$ cat src/rtl/ppong_rd_ctrl.sv
// Ping-pong bank reader: drains two RAM banks alternately in column-major
// (corner-turn) order onto an AXI-Stream master through a 2-entry skid buffer.
module ppong_rd_ctrl #(
    parameter int DATA_WIDTH = 32,
    parameter int ROWS       = 8,
    parameter int COLS       = 8,
    parameter int ADDRW      = 6
) (
    input  logic                  clk,
    input  logic                  resetn,
    input  logic [1:0]            bank_rdy,
    output logic [1:0]            bank_rel,
    output logic [1:0]            enb,
    output logic [ADDRW-1:0]      addrb,
    input  logic [DATA_WIDTH-1:0] dob0,
    input  logic [DATA_WIDTH-1:0] dob1,
    output logic [DATA_WIDTH-1:0] m_axis_tdata,
    output logic                  m_axis_tvalid,
    input  logic                  m_axis_tready,
    output logic                  m_axis_tlast,
    output logic [1:0]            dbg_state
);

    localparam int RW = (ROWS > 1) ? $clog2(ROWS) : 1;
    localparam int CW = (COLS > 1) ? $clog2(COLS) : 1;

    typedef enum logic [1:0] {
        IDLE  = 2'd0,
        READ  = 2'd1,
        DRAIN = 2'd2
    } state_t;

    state_t                  state_q;
    logic                    cur_q;
    logic [RW-1:0]           row_q;
    logic [CW-1:0]           col_q;
    logic                    inflight_q;
    logic                    inflight_last_q;
    logic [DATA_WIDTH-1:0]   buf_data_q [2];
    logic [1:0]              buf_last_q;
    logic                    wr_ptr_q;
    logic                    rd_ptr_q;
    logic [1:0]              count_q;
    logic [1:0]              bank_rel_q;

    logic [DATA_WIDTH-1:0]   dob_sel;
    logic                    bypass;
    logic                    head_last;
    logic                    pop;
    logic                    push;
    logic                    issue;
    logic                    last_addr;
    logic [1:0]              occ;
    logic [RW-1:0]           row_d;
    logic [CW-1:0]           col_d;
    logic [1:0]              count_d;

    // With the buffer empty, the in-flight RAM word is forwarded straight to
    // the stream; this keeps the inter-bank bubble to two cycles.
    always_comb begin
        dob_sel       = cur_q ? dob1 : dob0;
        bypass        = (count_q == 2'd0);
        m_axis_tvalid = !bypass || inflight_q;
        head_last     = bypass ? inflight_last_q : buf_last_q[rd_ptr_q];
        m_axis_tlast  = m_axis_tvalid && head_last;
        m_axis_tdata  = '0;
        if (!bypass) begin
            m_axis_tdata = buf_data_q[rd_ptr_q];
        end else if (inflight_q) begin
            m_axis_tdata = dob_sel;
        end
        pop       = m_axis_tvalid && m_axis_tready;
        push      = inflight_q && !(bypass && pop);
        occ       = count_q + {1'b0, inflight_q} - {1'b0, pop};
        issue     = (state_q == READ) && (occ < 2'd2);
        enb       = 2'b00;
        if (issue) begin
            enb[cur_q] = 1'b1;
        end
        last_addr = (row_q == RW'(ROWS - 1)) && (col_q == CW'(COLS - 1));
        if (row_q == RW'(ROWS - 1)) begin
            row_d = '0;
            col_d = col_q + 1'b1;
        end else begin
            row_d = row_q + 1'b1;
            col_d = col_q;
        end
        count_d   = count_q + {1'b0, push} - {1'b0, pop && !bypass};
    end

    assign addrb     = ADDRW'(row_q) * ADDRW'(COLS) + ADDRW'(col_q);
    assign bank_rel  = bank_rel_q;
    assign dbg_state = state_q;

    always_ff @(posedge clk or negedge resetn) begin
        if (!resetn) begin
            state_q         <= IDLE;
            cur_q           <= 1'b0;
            row_q           <= '0;
            col_q           <= '0;
            inflight_q      <= 1'b0;
            inflight_last_q <= 1'b0;
            buf_data_q[0]   <= '0;
            buf_data_q[1]   <= '0;
            buf_last_q      <= 2'b00;
            wr_ptr_q        <= 1'b0;
            rd_ptr_q        <= 1'b0;
            count_q         <= 2'd0;
            bank_rel_q      <= 2'b00;
        end else begin
            bank_rel_q      <= 2'b00;
            inflight_q      <= issue;
            inflight_last_q <= issue && last_addr;
            count_q         <= count_d;

            if (push) begin
                buf_data_q[wr_ptr_q] <= dob_sel;
                buf_last_q[wr_ptr_q] <= inflight_last_q;
                wr_ptr_q             <= ~wr_ptr_q;
            end
            if (pop && !bypass) begin
                rd_ptr_q <= ~rd_ptr_q;
            end

            // bank_rdy is only looked at in IDLE, so a writer dropping it
            // mid-read cannot disturb the current bank.
            case (state_q)
                IDLE: begin
                    row_q <= '0;
                    col_q <= '0;
                    if (bank_rdy[cur_q]) begin
                        state_q <= READ;
                    end
                end
                READ: begin
                    if (issue) begin
                        if (last_addr) begin
                            state_q <= DRAIN;
                            row_q   <= '0;
                            col_q   <= '0;
                        end else begin
                            row_q <= row_d;
                            col_q <= col_d;
                        end
                    end
                end
                DRAIN: begin
                    if (pop && head_last) begin
                        state_q           <= IDLE;
                        bank_rel_q[cur_q] <= 1'b1;
                        cur_q             <= ~cur_q;
                    end
                end
                default: begin
                    state_q <= IDLE;
                end
            endcase
        end
    end

endmodule

$ cat config.mk
export PLATFORM = asap7
export DESIGN_NAME = ppong_rd_ctrl
export DESIGN_NICKNAME = d
export VERILOG_FILES = /design/src/rtl/ppong_rd_ctrl.sv
export SDC_FILE = /design/constraint.sdc
export NUM_CORES = 1
export LEC_CHECK = 0
export BUFFER_PORTS_ARGS = -buffer_cell BUFx2_ASAP7_75t_R
export CAP_MARGIN = 10
export CORE_MARGIN = 1
export CORE_UTILIZATION = 31
export CORNER = BC
export DETAILED_ROUTE_END_ITERATION = 10
export GPL_ROUTABILITY_DRIVEN = 1
export PLACE_DENSITY = 0.58
export SLEW_MARGIN = 0
export SYNTH_ARGS = -nofsm -noshare
export SYNTH_HDL_FRONTEND = slang
export SYNTH_SLANG_ARGS = --single-unit
export TNS_END_PERCENT = 30
$ cat constraint.sdc
# times in ps, capacitances in fF
create_clock -name clk -period 260 [get_ports clk]
set_input_delay 39 -clock clk [delete_from_list [all_inputs] [get_ports clk]]
set_output_delay 39 -clock clk [all_outputs]
set_load 0.5 [all_outputs]
* After elaboration in Yosys (flattened, before gate mapping)
Index checks and enable logic that the tools add are counted.
** Storage, ports and cells
- Register bits :: 83
- Latch bits :: 0
- Bits in writable memories :: 0
- Bits in read-only memories :: 0
- Input bits :: 69
- Output and inout port bits :: 46
- Logic and storage cells :: 100
- Memories :: 0
** Cells by class
- Add/sub/neg operators :: 7
- Multiply operators :: 0
- Div/mod/pow operators :: 0
- $lt $le $gt $ge :: 9
- Eq/ne operators :: 9
- Shifts and indexed selects :: 0
- Mux-type cells :: 35
- Bitwise gates (word level) :: 5
- Reductions and logical operators :: 22
** Operators with widths (number)
- 2-to-1 mux 32 bit :: 7
- bitwise mux 64 bit :: 1
- demux 32 bit (select 1 bit) :: 1
- 2-to-1 mux 3 bit :: 6
- 2-to-1 mux 2 bit :: 7
- logical AND 1 bit :: 12
- case mux 3 bit (2 select lines) :: 2
- != test 2 bit (second input constant) :: 4
- 2-to-1 mux 1 bit :: 7
- adder 3 x 1 -> 3 bit (second input constant) :: 2
- adder 6 x 3 -> 6 bit :: 1
- == test 3 bit (second input constant) :: 2
- less-than comparator 1 x 2 -> 1 bit (second input constant) :: 3
- case mux 2 bit (3 select lines) :: 1
- adder 2 x 1 -> 2 bit :: 2
- greater-or-equal comparator 2 bit (second input constant) :: 2
- zero test 2 bit :: 2
- inverter 1 -> 2 bit :: 2
- AND reduction 2 bit :: 2
- AND reduction 4 bit :: 1
- subtractor 2 x 1 -> 2 bit :: 2
- != test 3 x 2 -> 1 bit (second input constant) :: 1
- inverter 1 bit :: 3
- AND reduction 3 bit :: 1
- 10 further kinds :: 13

* Logic depth before layout (Yosys ltp)
Gate-level depths: netlist of run 1.
- Depth after elaboration :: 9
- Depth in mapped cells :: 7
- Mapped depth without buffers :: 5

* Least setup slack after synthesis of run 1
No wires, ideal clock.
- Path kind :: register to output
- Start :: register rd_ptr_q
- End :: output port m_axis_tdata[10]
- Arrival time :: 154.0 ps
- Path slack :: 67.0 ps
- Cell stages (with the launch flop) :: 6
- Path buffers :: 2
- Cells stage by stage :: DFFASRHQNx1 -> BUFx2 -> BUFx2 -> NAND2x1 -> OA211x2 -> AO21x1
** Between the ends
- Longest elaborated chain between the ends :: 5
** RTL lines
- start: declaration :: RTL line 42 : logic rd_ptr_q;
- start signal: assignment :: RTL line 122 : rd_ptr_q <= ~rd_ptr_q;
- inverter 1 -> 2 bit (not written as such) :: RTL line 68 : m_axis_tdata = buf_data_q[rd_ptr_q];
- 2-to-1 mux 32 bit (not written as such) (3 in series) :: RTL line 68
- 2-to-1 mux 32 bit :: RTL line 67 : if (!bypass) begin
- end: declaration :: RTL line 17 : output logic [DATA_WIDTH-1:0] m_axis_tdata,
Every way passes these cells. The select of a mux whose other input is x is not followed.

* Worst setup path in the final report of run 1
- Start :: register rd_ptr_q
- End :: output port m_axis_tdata[8]
Same word-level chain as after synthesis.

==> results of run 1 <==
[kinds of logic (layout without fill, tap and decap cells)]
| kind of cell | count (synthesis) | after routing | share of synthesized area (%) |
|---|---|---|---|
| AOI/OAI and AO/OA | 181 | 181 | 25.52 |
| other | 1 | 83 | 0.06086 |
| and+or+nand+nor | 177 | 177 | 21.79 |
| buffers and inverters | 90 | 198 | 8.176 |
| DFF | 83 | 83 | 43.78 |
| xor gates and xnor gates | 3 | 3 | 0.6695 |
[state kept, by name, indices dropped and copies added, names as in the netlist]
name,flops
row_q,3
col_q,3
buf_data_q,64
buf_last_q,2
bank_rel,2
cur_q,1
count_q,2
rd_ptr_q,1
dbg_state,2
wr_ptr_q,1
inflight_q,1
inflight_last_q,1
[layout make-up]
type | instances | area (um^2)
fill | 1177 | 142.0
multi-input combinational | 361 | 34.66
sequential | 83 | 31.46
timing repair buffer | 132 | 10.44
tie | 83 | 3.630
tap | 112 | 3.266
inverter | 50 | 2.216
clock buffer | 11 | 1.385
clock inverter | 5 | 0.4082
[repair_timing]
item	CTS	global route
resized for setup	4	10
endpoints found under the setup margin	33	31
setup buffers	4	2
pin swaps	0	1
[synthesized netlist by cell type]
| cell | number |
|---|---|
| NAND2x1 | 106 |
| DFFASRHQNx1 | 83 |
| OA21x2 | 70 |
| AO21x1 | 67 |
| INVx1 | 48 |
| AND2x2 | 41 |
| OA211x2 | 34 |
| BUFx2 | 23 |
| BUFx3 | 10 |
| NOR2x1 | 10 |
| AND3x1 | 5 |
| AO221x1 | 5 |
| BUFx6f | 5 |
| AND4x1 | 4 |
| OR3x1 | 4 |
| AND5x1 | 2 |
| INVx2 | 2 |
| OR4x1 | 2 |
| XNOR2x2 | 2 |
| AND3x2 | 1 |
| AO21x2 | 1 |
| AO221x2 | 1 |
| AO32x1 | 1 |
| BUFx12f | 1 |
| BUFx4f | 1 |
| OAI21x1 | 1 |
| OAI22x1 | 1 |
| OR2x2 | 1 |
| OR3x2 | 1 |
| TIEHIx1 | 1 |
| XOR2x2 | 1 |
[routing by layer]
layer | vias to the layer above | global-route usage, % | share of wire (%)
M7 | - | 0 | 0
M6 | 0 | 0 | 0
M5 | 0 | 2.665 | 5.3
M4 | 83 | 1.882 | 6.3
M3 | 230 | 11.97 | 47
M2 | 2912 | 14.37 | 42
M1 | 2063 | - | -
[power groups by stage]
| stage | logic (mW) | clock network [mW] | registers (mW) |
|---|---|---|---|
| after global routing | 2.07 | 0.345 | 1.05 |
| after CTS | 1.96 | 0.330 | 1.04 |
| final | 1.97 | 0.322 | 1.04 |
| after global placement | 1.91 | 0 | 1.06 |
| after floorplan | 1.62 | 0 | 1.03 |
| after detailed placement | 1.92 | 0 | 1.06 |
[final timing paths]
path / to / depth (start not counted) / startpoint
setup / recovery: m_axis_tdata[8] / 4 / rd_ptr_q
max in group asynchronous: buf_data_q[63] / 2 / resetn
setup reg to reg: buf_data_q[37] / 7 / count_q[1]
hold reg to reg: buf_data_q[22] / 2 / buf_data_q[22]
min in group clk: dbg_state[1] / 3 / m_axis_tready
hold / removal: row_q[1] / 2 / resetn
[stage by stage]
step / util (%) / instance area (um^2) / worst slack (ps)
2_1_floorplan: - / 75.45 / 67.03
3_3_place_gp: 36.93 / 84.72 / 45.57
5_1_grt: 38.12 / 87.47 / 0.3539
4_1_cts: 37.94 / 87.06 / 0.8651
6_report: 38.12 / 87.47 / 2.594
3_5_place_dp: 36.93 / 84.72 / 43.14
==> results.toml, run 1 <==
[run_status]
status = "finished, violations left"
violations = "negative hold slack"

[grt]
gr-total-overflow = 0
grt_pass1_wl_um = 2425
grt_max_degree = 84
grt_pass1_vias = 4920
grtUsageTotal_pct = 6.274

[power_and_ir_drop]
switchingPower_mw = 1.239
ir_drop_mv = 6.564
p_leak_nw = 44.19
pwr-share-clk_pct = 9.7
pwr_density_cell_mw_per_mm2 = 38010
internal_power_mw = 2.085
power_frac_seq_pct = 31.1
sw_frac_of_total_pct = 37.27
pwr-share-comb_pct = 59.2
total_power_mw = 3.324

[timing]
slew_viol_final = 0
worstMarginPinSlew_ps = 188.3
holdWs_ps = -1.382
setup_viol = 0
timing.final.crit_share_pct = 99.00
tns_ps = 0
rsz0062_at_grt = "false"
max_clock_freq_ghz = 3.885
slew_headroom_pct = 41.17
fin_skew_ps = 3.057
finalHoldViolCount = 1
final.min_clock_period_ps = 257.4

[job]
maxCapViolations = 0

[worst_setup_path]
critPathRequiredTime_ps = 221
cp_top_family = "compound AO/OA/AOI/OAI gates"
path_buf_inv = 2
start_kind = "flop"
path_max_fanout = 67
rrSetupSlack_ps = 44
worstSetupPathType = "flop to output pin"
slowest_stage = "DFFASRHQNx1"
max_stage_delay_ps = 44
cp-end-kind = "output pin"
crit_arrival_ps = 218
cp_cell_sequence = "BUFx6f, OA211x2, AO21x1, BUFx2"

[place]
dp_hpwl_um = 1023
dpl.cell_count = 815
port_buffers = 114
gp_congestion = 0.5150

[layout]
layout_common_cells = "BUFx2, NAND2x1, DFFASRHQNx1, TIEHIx1, OA21x2"
syn2layout_area_growth_pct = 21.71
final_nets = 789
drive_above_1_share_pct = 42.62
antenna_cells = 0
stdcell_count = 837
layout_commonest_cell = "BUFx2"

[clock_tree]
clock_path_buffers = 2
cts_root_buf = "BUFx4"
cts.sinks = 83
clk_latency_ps = 48
path_clk_slew_ps = 19
cts-buffers-inserted = 9
cts_tree = "done"
cts-htree-levels = 3
postCtsHoldBufs = 0

[drt]
routed_wl_um = 1520
drt_iter0_drc = 98
drt-pass1-iter-count = 3
wl_m4_um = 96
wl_per_cell_um = 1.816
m3_length_um = 713
vias_per_cell = 6.318
drtAntennaViolNets = 0
vias = 5288
wl_m2_um = 631
drcViolationCount = 0

[synthesis]
synth_top_area_share_pct = 43.78
ys_seq_area_share_pct = 43.78
ys_types = 31
yosysWarnings = 1
syn_avg_cell_area_um2 = 0.1343
synth_area_leaders = "DFFASRHQNx1, NAND2x1, OA21x2"
synth.largest_area_cell = "DFFASRHQNx1"
synth_area_um2 = 71.87
synthCells = 535
ys_ff_latch = 83

[floorplan]
die_area_um2 = 296.7
die_w_um = 17.23
core_area_um2 = 229.4
start_util_pct = 31.32
die_y_um = 17.23
top_level_ports = 115
core.rowCount = 56

[min_path]
hp-class = "input port to asynchronous set/reset pin"
Note: power is estimated with default switching activity, not from simulation.
==> inputs of run 2 (changes only) <==
==> constraint.sdc (replaced) <==
# times in ps, capacitances in fF
create_clock -name clk -period 332 [get_ports clk]
set_input_delay 49.8 -clock clk [delete_from_list [all_inputs] [get_ports clk]]
set_output_delay 49.8 -clock clk [all_outputs]
set_load 0.5 [all_outputs]
==> results.toml, run 2 (synthesis results as in run 1) <==
[run_status]
status = "finished, final reports clean"

[drt]
wl_m4_um = 113
drt_iter0_drc = 122
wl_m2_um = 610
vias = 5271
routed_wl_um = 1518
drt-pass1-iter-count = 4
drtAntennaViolNets = 0
vias_per_cell = 6.358
wl_per_cell_um = 1.831
m3_length_um = 738
drcViolationCount = 0

[worst_setup_path]
crit_arrival_ps = 249
worstSetupPathType = "flop to output pin"
cp-end-kind = "output pin"
path_max_fanout = 23
start_kind = "flop"
critPathRequiredTime_ps = 282

[timing]
final.min_clock_period_ps = 298.9
fin_skew_ps = 3.000
setup_slack_ps = 33.06
timing.final.crit_share_pct = 90.04
tns_ps = 0
worstMarginPinSlew_ps = 126.5
setup_viol = 0
rsz0062_at_grt = "false"
max_clock_freq_ghz = 3.345
finalHoldViolCount = 0
slew_viol_final = 0
slew_headroom_pct = 60.45

[place]
gp_congestion = 0.5314
pre_cts_ws_ps = 90.43
dp_hpwl_um = 1073
dpl.cell_count = 814
port_buffers = 114

[layout]
reg_top3 = "buf_data_q (64), col_q (3), row_q (3)"
drive_above_1_share_pct = 41.28
syn2layout_area_growth_pct = 19.82
stdcell_count = 829
regArea_um2 = 31.46
filler_cell_count = 1200
final_nets = 782
layout_commonest_cell = "BUFx2"
largest_reg_flops = 64
regMostFlops = "buf_data_q"
multi_input_area_um2 = 34.50
layout_common_cells = "BUFx2, NAND2x1, DFFASRHQNx1, TIEHIx1, OA21x2"
antenna_cells = 0

[grt]
gr-total-overflow = 0
grt_pass1_wl_um = 2439
grt_pass1_vias = 4883
grt_max_degree = 63
grtUsageTotal_pct = 6.334

[floorplan]
top_level_ports = 115
core_area_um2 = 229.4
die_area_um2 = 296.7
die_y_um = 17.23
start_util_pct = 31.32
die_w_um = 17.23
core.rowCount = 56

[power_and_ir_drop]
total_power_mw = 2.543
pwr_density_cell_mw_per_mm2 = 29530
p_leak_nw = 42.72
ir_drop_mv = 5.765

[clock_tree]
cts_tree = "done"
path_clk_slew_ps = 19
clock_path_buffers = 2
cts-buffers-inserted = 9
postCtsHoldBufs = 0
clk_latency_ps = 48
cts_resized = 0
postCtsSetupRepairBufs = 0
cts.sinks = 83
cts-htree-levels = 3
cts_root_buf = "BUFx4"

[min_path]
hp-class = "input port to asynchronous set/reset pin"

[job]
maxCapViolations = 0
[run 2: changes by cell type in the layout (fill, tap and decap cells not counted)]
cell,before,now
BUFx12,2,1
AO21x1,62,67
AND2x6,1,0
BUFx2,114,115
BUFx6f,9,4
AND2x2,40,41
INVx5,1,0
BUFx3,8,7
BUFx4f,1,0
AO21x2,6,1
[run 2: stage by stage]
| stage | hold WS, ps | instance area [um^2] | utilization, % |
|---|---|---|---|
| floorplan | 32.90 | 75.45 | - |
| global placement | 47.70 | 84.58 | 36.86 |
| detailed placement | 47.73 | 84.58 | 36.86 |
| CTS | 8.566 | 86.11 | 37.53 |
| global route | 6.146 | 86.11 | 37.53 |
| finish | 7.833 | 86.11 | 37.53 |
[run 2: power breakdown]
group          internal (mW)  switching [mW]
Clock                 0.0955           0.132
Combinational          0.830           0.656
Sequential             0.658           0.171
[run 2: cell type report]
type                    count  area share (%)
tie cells                  83           4.216
clock inverters             4          0.3556
repair buffers            125           11.04
well taps                 112           3.793
flip-flops and latches     83           36.54
clock buffers              11           1.422
inverters                  50           2.574
multi-input cells         361           40.06
[run 2: worst paths after layout]
kind	depth (start not counted)	slack, ps	from	to
max	5	33	count_q[1]	m_axis_tdata[29]
min	1	8	resetn	row_q[1]
max reg2reg	5	96	count_q[0]	buf_data_q[8]
min reg2reg	2	48	buf_data_q[28]	buf_data_q[28]
max in group asynchronous	2	240	resetn	buf_data_q[62]
min in group clk	3	28	m_axis_tready	dbg_state[1]
[run 2: metal layers]
layer	up-vias	part of all wire [%]	GRT usage (%)
M7	-	0	0
M5	0	3.6	1.718
M1	2048	-	-
M6	0	0	0
M4	80	7.4	2.379
M3	269	49	12.74
M2	2874	40	14.14
[run 2: worst max-delay path, cell delays in order (launching register included)]
cell,delay [ps]
DFFASRHQNx1,60
NAND2x1,30
BUFx3,34
OA211x2,37
AO21x1,16
BUFx2,13
==> inputs of run 3 (changes only) <==
--- a/config.mk
+++ b/config.mk
@@ -12,6 +12,7 @@
 export CORNER = BC
 export DETAILED_ROUTE_END_ITERATION = 10
 export GPL_ROUTABILITY_DRIVEN = 1
+export GPL_TIMING_DRIVEN = 0
 export PLACE_DENSITY = 0.58
 export SLEW_MARGIN = 0
 export SYNTH_ARGS = -nofsm -noshare
==> results.toml, run 3 (synthesis results as in run 1) <==
[drt]
vias_per_cell = 6.381
drt-pass1-iter-count = 4
vias = 5488
wl_per_cell_um = 2.006
drtAntennaViolNets = 0
routed_wl_um = 1725
drt_iter0_drc = 141
drcViolationCount = 0

[worst_setup_path]
cp_common_cell = "BUFx2"
start_kind = "flop"
crit_arrival_ps = 236
slowest_stage = "DFFASRHQNx1"
max_stage_delay_ps = 40
cp-end-kind = "output pin"
path_max_fanout = 10
worstSetupPathType = "flop to output pin"
cp_cell_sequence = "BUFx2, INVx1, BUFx2, AO21x1, AO21x1, BUFx2"
critPathRequiredTime_ps = 282

[timing]
finalHoldViolCount = 0
slew_headroom_pct = 69.08
tns_ps = 0
timing.final.crit_share_pct = 86.09
rsz0062_at_grt = "false"
slew_viol_final = 0
setup_viol = 0
final.min_clock_period_ps = 285.8
max_clock_freq_ghz = 3.499
fin_skew_ps = 3.197
worstMarginPinSlew_ps = 98.93
holdWs_ps = 11.39
setup_slack_ps = 46.19

[clock_tree]
path_clk_slew_ps = 19
cts_tree = "done"
postCtsHoldBufs = 0
clk_latency_ps = 48
cts.sinks = 83
clock_path_buffers = 2
cts_root_buf = "BUFx4"
postCtsSetupRepairBufs = 0
cts_resized = 0
cts-buffers-inserted = 9
cts-htree-levels = 3

[layout]
antenna_cells = 0
filler_cell_count = 1227
stdcell_count = 860
regMostFlops = "buf_data_q"
final_nets = 812
multi_input_area_um2 = 34.48
layout_common_cells = "BUFx2, NAND2x1, DFFASRHQNx1, TIEHIx1, OA21x2"
layout_commonest_cell = "BUFx2"
syn2layout_area_growth_pct = 24.43
drive_above_1_share_pct = 43.58
largest_reg_flops = 64
reg_top3 = "buf_data_q (64), col_q (3), row_q (3)"
regArea_um2 = 31.46
fin_area_um2 = 89.42
final_core_util_pct = 38.97

[place]
dpl.cell_count = 844
pre_cts_ws_ps = 97.75
port_buffers = 113
dp_hpwl_um = 1260
postPlaceCellArea_um2 = 87.60
gp_congestion = 0.5380

[grt]
grt_max_degree = 33
grtUsageTotal_pct = 7.133
grt_pass1_wl_um = 2698
grt_pass1_vias = 5255
gr-total-overflow = 0

[floorplan]
die_y_um = 17.23
start_util_pct = 31.32
core.rowCount = 56
top_level_ports = 115
die_area_um2 = 296.7
core_area_um2 = 229.4
die_w_um = 17.23

[power_and_ir_drop]
pwr_density_cell_mw_per_mm2 = 30090
total_power_mw = 2.690
ir_drop_mv = 5.615
p_leak_nw = 45.71

[min_path]
hp-class = "input port to asynchronous set/reset pin"

[job]
maxCapViolations = 0

[run_status]
status = "finished, final reports clean"
run 3: cell types whose count changed in the layout (fill, tap and decap cells not counted), sizes merged:
cell / change
BUF: +31
run 3: path summary, 6_finish.rpt:
check	start	to	slack [ps]	cells after the start
max in group asynchronous	resetn	buf_data_q[35]	229	3
hold reg to reg	buf_data_q[24]	buf_data_q[24]	48	2
setup reg to reg	count_q[0]	buf_data_q[35]	146	7
min in group clk	m_axis_tready	dbg_state[1]	20	3
hold / removal	resetn	row_q[1]	11	1
setup / recovery	cur_q	m_axis_tdata[19]	46	6
run 3: report_power, final:
group / internal, mW / leakage, nW / switching [mW]
clock network: 0.117 / 1.46 / 0.140
registers: 0.657 / 9.97 / 0.153
logic: 0.899 / 34.3 / 0.724
run 3: cell type report:
cell class | instances | area share (%)
Clock buffer | 12 | 1.631
Tap cell | 112 | 3.652
Timing Repair Buffer | 115 | 9.930
Buffer | 40 | 4.093
Inverter | 50 | 2.478
Sequential cell | 83 | 35.19
Multi-Input combinational cell | 361 | 38.56
Tie cell | 83 | 4.060
Clock inverter | 4 | 0.4076
run 3: critical path: cells and delay by family, from the launching register on:
kind | cells | cell delay (ps)
buf+inv | 4 | 99
compound gates | 2 | 45
flops | 1 | 40
run 3: metal layers:
metal	global-route usage, %	wire length [um]	vias up
M1	-	-	2109
M7	0	0	-
M3	14.36	848	245
M6	0	0	0
M2	16.37	714	3051
M4	2.327	104	83
M5	1.799	58	0
